<file path="config.mk">
export PLATFORM = asap7
export DESIGN_NAME = seq_add_sub
export DESIGN_NICKNAME = d
export VERILOG_FILES = /design/src/rtl/seq_add_sub.sv
export SDC_FILE = /design/constraint.sdc
export NUM_CORES = 1
export LEC_CHECK = 0
export BUFFER_PORTS_ARGS = -buffer_cell BUFx2_ASAP7_75t_R
export CORE_UTILIZATION = 45
export CORNER = TC
export DETAILED_ROUTE_END_ITERATION = 16
export MAX_ROUTING_LAYER = M5
export PLACE_DENSITY = 0.65
export SLEW_MARGIN = 20
export SYNTH_ARGS = -nofsm -noshare
export SYNTH_HDL_FRONTEND = slang
export SYNTH_SLANG_ARGS = --single-unit
</file>
<file path="constraint.sdc">
# times in ps, capacitances in fF
create_clock -name clk -period 610 [get_ports clk]
set_input_delay 61 -clock clk [delete_from_list [all_inputs] [get_ports clk]]
set_output_delay 61 -clock clk [all_outputs]
set_load 2 [all_outputs]
</file>
<file path="src/rtl/seq_add_sub.sv">
`timescale 1ns/1ps
// Digit-serial adder/subtractor: adds or subtracts two WIDTH-bit operands DIGIT bits per clock.
// Latency: exactly N = WIDTH/DIGIT edges from the accepting edge to the one-cycle done pulse.
// Backpressure: none; start is ignored while busy, accepted in IDLE or DONE (back-to-back).
module seq_add_sub #(
    parameter int WIDTH = 8,
    parameter int DIGIT = 4
) (
    input  logic             clk,
    input  logic             rst_n,
    input  logic             start,
    input  logic [WIDTH-1:0] a,
    input  logic [WIDTH-1:0] b,
    input  logic             cin,
    input  logic             sub,
    output logic             busy,
    output logic             done,
    output logic [WIDTH-1:0] s,
    output logic             cout,
    output logic             ovf
);

    localparam int N  = WIDTH / DIGIT;
    localparam int CW = (N > 1) ? $clog2(N) : 1;
    localparam logic [CW-1:0] LAST = CW'(N - 1);

    typedef enum logic [1:0] {
        IDLE = 2'd0,
        RUN  = 2'd1,
        DONE = 2'd2
    } state_t;

    state_t state, state_nxt;

    // Operands are held pre-conditioned: in subtract mode b is inverted and
    // the carry-in inverted, so the datapath is always a plain adder.
    logic [WIDTH-1:0]       a_q;
    logic [WIDTH-1:0]       b_q;
    logic                   carry;
    logic                   a_msb;
    logic                   b_msb;
    logic [CW-1:0]          cnt;
    logic [WIDTH-1:0]       acc;

    logic                   accept;
    logic                   last;
    logic [DIGIT:0]         slice_sum;
    logic [WIDTH+DIGIT-1:0] acc_cat;
    logic [WIDTH-1:0]       acc_nxt;

    assign accept    = start && (state != RUN);
    assign last      = (cnt == LAST);
    // Low slice of the shifting operands plus the carry from the previous slice.
    assign slice_sum = {1'b0, a_q[DIGIT-1:0]} + {1'b0, b_q[DIGIT-1:0]} + {{DIGIT{1'b0}}, carry};
    // New slice enters at the top; after N slices the accumulator is LSB-aligned.
    assign acc_cat   = {slice_sum[DIGIT-1:0], acc};
    assign acc_nxt   = acc_cat[WIDTH+DIGIT-1:DIGIT];

    // State register.
    always_ff @(posedge clk or negedge rst_n) begin
        if (!rst_n) begin
            state <= IDLE;
        end else begin
            state <= state_nxt;
        end
    end

    // Next-state logic: RUN lasts exactly N edges, DONE lasts one.
    always_comb begin
        state_nxt = state;
        case (state)
            IDLE:    state_nxt = start ? RUN : IDLE;
            RUN:     state_nxt = last ? DONE : RUN;
            DONE:    state_nxt = start ? RUN : IDLE;
            default: state_nxt = IDLE;
        endcase
    end

    // Status outputs decoded from the state.
    always_comb begin
        busy = (state == RUN);
        done = (state == DONE);
    end

    // Operand capture, slice-by-slice accumulation and result update on the final slice.
    always_ff @(posedge clk or negedge rst_n) begin
        if (!rst_n) begin
            a_q   <= '0;
            b_q   <= '0;
            carry <= 1'b0;
            a_msb <= 1'b0;
            b_msb <= 1'b0;
            cnt   <= '0;
            acc   <= '0;
            s     <= '0;
            cout  <= 1'b0;
            ovf   <= 1'b0;
        end else if (accept) begin
            a_q   <= a;
            b_q   <= sub ? ~b : b;
            carry <= cin ^ sub;
            a_msb <= a[WIDTH-1];
            b_msb <= b[WIDTH-1] ^ sub;
            cnt   <= '0;
            acc   <= '0;
        end else if (state == RUN) begin
            a_q   <= a_q >> DIGIT;
            b_q   <= b_q >> DIGIT;
            carry <= slice_sum[DIGIT];
            acc   <= acc_nxt;
            cnt   <= cnt + 1'b1;
            if (last) begin
                s    <= acc_nxt;
                cout <= slice_sum[DIGIT];
                ovf  <= (a_msb == b_msb) && (acc_nxt[WIDTH-1] != a_msb);
            end
        end
    end

endmodule

</file>
After elaboration in Yosys (flattened, before gate mapping) --
Cells that the tools add are included.
Word-level totals: bits of input ports 21, register bits after elaboration 40
Cells by class: bitwise logic cells 4, reductions and logical operators 6, equal/unequal tests 5, add/subtract/negate cells 3, mux-type cells 14
Operator list (number):
- two-way mux 8 bit | 7
- inverter 8 bit | 1
- adder 4 x 4 -> 5 bit | 1
- adder 5 x 1 -> 5 bit | 1
- two-way mux 1 bit | 5
- case mux 2 bit (2 select lines) | 1
- AND reduction 3 bit | 1
- equality test 2 x 1 -> 1 bit, second input constant | 1
- equality test 2 bit, second input constant | 1
- logical AND 1 bit | 2
- logical NOT 2 bit | 1
- two-way mux 2 bit | 1
- inequality test 2 x 1 -> 1 bit, second input constant | 1
- nonzero test 2 bit | 1
- OR reduction 2 bit | 1
- XOR 1 bit | 2
- adder 1 bit, second input constant | 1
- equality test 1 bit | 1
- inequality test 1 bit | 1
- inverter 1 bit | 1

Depth between registers and ports, before layout --
depth in word-level cells 4, depth in mapped cells 7

Worst setup path after synthesis --
Ideal clock, no wire load.
path type register to register, from register b_q[0], to register s[6], data arrival time 250.4 ps, cell stages (with the launch flop) 8, path slack 340.5 ps, clock period less this slack 269.5 ps, library setup time 19.1 ps, path through DFFASRHQNx1 -> INVx1 -> FAx1 -> FAx1 -> XNOR2x2 -> XNOR2x2 -> AND2x2 -> AO21x1
Between the ends: word-level cells in the longest chain between the ends 2
Ends and longest elaborated chain:
- start, declared | RTL line 38 | logic [WIDTH-1:0] b_q;
- start signal, assigned | RTL line 100 | b_q <= sub ? ~b : b;
- start signal, assigned | RTL line 108 | b_q <= b_q >> DIGIT;
- adder 4 x 4 -> 5 bit | RTL line 54 | assign slice_sum = {1'b0, a_q[DIGIT-1:0]} + {1'b0, b_q[DIGIT-1:0]} + {{DIGIT{1'b0}}, carry};
- adder 5 x 1 -> 5 bit | RTL line 54
- end signal, assigned | RTL line 113 | s <= acc_nxt;
- end, declared | RTL line 18 | output logic [WIDTH-1:0] s,
No other way between the ends. A chain may end at the register's enable or synchronous reset.

Final worst setup path --
from register state[0], to output port busy
Between the ends: word-level cells in the longest chain between the ends 1
Ends and longest elaborated chain:
- start, declared | RTL line 33 | state_t state, state_nxt;
- start signal, assigned | RTL line 64 | state <= state_nxt;
- equality test 2 x 1 -> 1 bit | RTL line 81 | busy = (state == RUN);
- end, declared | RTL line 16 | output logic busy,
No other way between the ends.

==> results.sh <==
export IMPL_rsz0062_at_grt="false"
export IMPL_synthCells=181
export IMPL_ctsLongestPathBuffers=2
export IMPL_yosys_top_cells_area="DFFASRHQNx1 49%, OA211x2 7.5%, NAND2x1 7.2%, XNOR2x2 4.6%, OA21x2 3.6%"
export IMPL_grt_max_degree=37
export IMPL_dpl_cell_area_sq_um=32.67
export IMPL_ys_flop_type="DFFASRHQNx1"
export IMPL_holdWs_ps=33.45
export IMPL_m3_length_um=221
export IMPL_ys_warn_count=1
export IMPL_vias=1777
export IMPL_core_area_sq_um=59.19
export IMPL_io_buffers=32
export IMPL_drc_errors=0
export IMPL_worstHoldPathType="input port to asynchronous set/reset pin"
export IMPL_cts_tree="built"
export IMPL_setup_viol=0
export IMPL_worst_pin_slew_ps=196.2
export IMPL_hpwl_um=329.4
export IMPL_synth_area_sq_um=28.02
export IMPL_drive_above_1_share=0.3893
export IMPL_status="finished clean"
export IMPL_powerDensity_nw_per_um2=11370
export IMPL_seq_area_sq_um=13.65
export IMPL_yosys_top_cells_count="36 x DFFASRHQNx1, 23 x INVx1, 23 x NAND2x1, 18 x OA211x2, 10 x OA21x2"
export IMPL_antenna_cells=0
export IMPL_start_util=0.4734
export IMPL_ys_types=28
export IMPL_fillers=320
export IMPL_clkSlewWorstSetupHoldPaths_ps=30
export IMPL_topRoutingLayerUsed="M5"
export IMPL_fin_crit_ps=362.9
export IMPL_async_flop_share=1.000
export IMPL_finalPower_uw=375.8
export IMPL_syn_area_per_cell_sq_um=0.1548
export IMPL_dr_pass1_iters=2
export IMPL_wl_per_cell_um=1.527
export IMPL_p_leak_nw=19.14
export IMPL_maxCapViolCount=0
export IMPL_final_area_sq_um=33.04
export IMPL_fin_ws_ps=247.1
export IMPL_max_freq_mhz=2756
export IMPL_yosysSeqAreaShare=0.4870
export IMPL_routed_wl_um=458
export IMPL_fin_crit_sh=0.5949
export IMPL_cts_hold_buf=0
export IMPL_gp_congestion=0.5079
export IMPL_grt_pass1_wl_um=794
export IMPL_syn_to_final_growth_pct=17.90
export IMPL_rows=28
export IMPL_ant_nets=0
export IMPL_dp_slack_ps=293.5
export IMPL_yosysMostFrequentCell="DFFASRHQNx1"
export IMPL_htree_levels=2
export IMPL_maxSlewViolCount=0
export IMPL_synth_top_area_share=0.4870
export IMPL_gr_total_overflow=0
export IMPL_worst_setup_path_start_kind="flip-flop"
export IMPL_tns_ps=0
export IMPL_synth_largest_area_cell="DFFASRHQNx1"
export IMPL_timing_hold_violations_final=0
export IMPL_multiInputGateArea_sq_um=12.22
export IMPL_ctsResizeCount=0
export IMPL_fin_skew_ps=4.527
export IMPL_wl_m4_um=36
export IMPL_final_nets=269
export IMPL_crit_path_end_kind="output port"
export IMPL_clock_sinks=36
export IMPL_track_usage=0.08186
export IMPL_io_pins=33
export IMPL_drtIter0Drc=28
export IMPL_vdd_drop_max_mv=2.015
export IMPL_viasPerCell=5.923
export IMPL_path_class="flip-flop to output port"
export IMPL_die_w_um=9.891
export IMPL_crit_arrival_ps=302
export IMPL_ys_ff_latch=36
export IMPL_cts_setup_buffers=0
export IMPL_clk_latency_ps=51
export IMPL_path_max_fanout=28
export IMPL_die_h_um=9.891
export IMPL_relSlewSlack=0.3868
export IMPL_first_global_vias=1761
export IMPL_m2_length_um=183
export IMPL_cts_root_buf="BUFx2"
export IMPL_cts_buffers=5
export IMPL_worst_ep_required_time_ps=549
export IMPL_die_area_sq_um=97.83
## area by class of cell
class                           count  area share
Clock buffer                        5     0.01103
Sequential cell                    36      0.4131
Timing Repair Buffer               33     0.07326
Tie cell                           36     0.04766
Tap cell                           56     0.04943
Inverter                           25     0.03575
Multi-Input combinational cell    109      0.3698
## stage by stage
step | std cells | utilization
finish | 300 | 0.5581
global route | 300 | 0.5581
CTS | 300 | 0.5581
detailed placement | 295 | 0.5520
global placement | 295 | 0.5520
floorplan | 216 | -
## power breakdown
part           total (mW)  internal, mW  switching [mW]
Combinational       0.200         0.104          0.0955
Sequential          0.147         0.120          0.0269
Clock              0.0292       0.00849          0.0207
Total               0.376         0.233           0.143
## cells in the final DEF, fill, tap and decap left out, drive strengths merged, types with 5 or more instances in the layout
cell	instances
BUF	38
OA21	10
AND2	6
OA211	18
NAND2	23
INV	25
AOI21	6
DFFASRHQN	36
OAI21	5
TIEHI	36
AO21	9
XNOR2	8
## worst max-delay path, cell delays in order, from the launching register on
cell	delay (ps)
DFFASRHQNx1	70
INVx1	20
NAND2x1	93
INVx1	31
BUFx2	32
## sequential cells by signal (all words and copies together) (netlist names)
signal  flops
cnt         1
state       2
s           8
acc         4
a_msb       1
carry       1
a_q         8
b_msb       1
ovf         1
cout        1
b_q         8
## final timing paths
path	startpoint	to	slack (ps)	cells after the start
min in group clk	a[6]	a_q[6]	35	2
max	state[0]	busy	247	4
min	rst_n	b_q[4]	33	1
min reg2reg	a_q[7]	a_q[3]	58	1
max in group asynchronous	rst_n	s[7]	539	1
max reg2reg	state[0]	acc[4]	285	6
## cell families (layout without fill, tap and decap cells)
family	after synthesis	count (layout)	synth area share
xor gates and xnor gates	12	12	0.06868
AOI/OAI and AO/OA	53	53	0.2144
and+or+nand+nor	39	39	0.1243
adders and majority gates	5	5	0.02862
DFF	36	36	0.4870
buffers and inverters	35	63	0.07544
other	1	36	0.001561
## metal layers
layer | GRT usage | vias up
M2 | 0.1419 | 1001
M6 | - | 0
M5 | 0.01981 | 0
M7 | - | -
M1 | - | 679
M3 | 0.1240 | 80
M4 | 0.02191 | 17
Note: power is estimated with default switching activity, not from simulation.
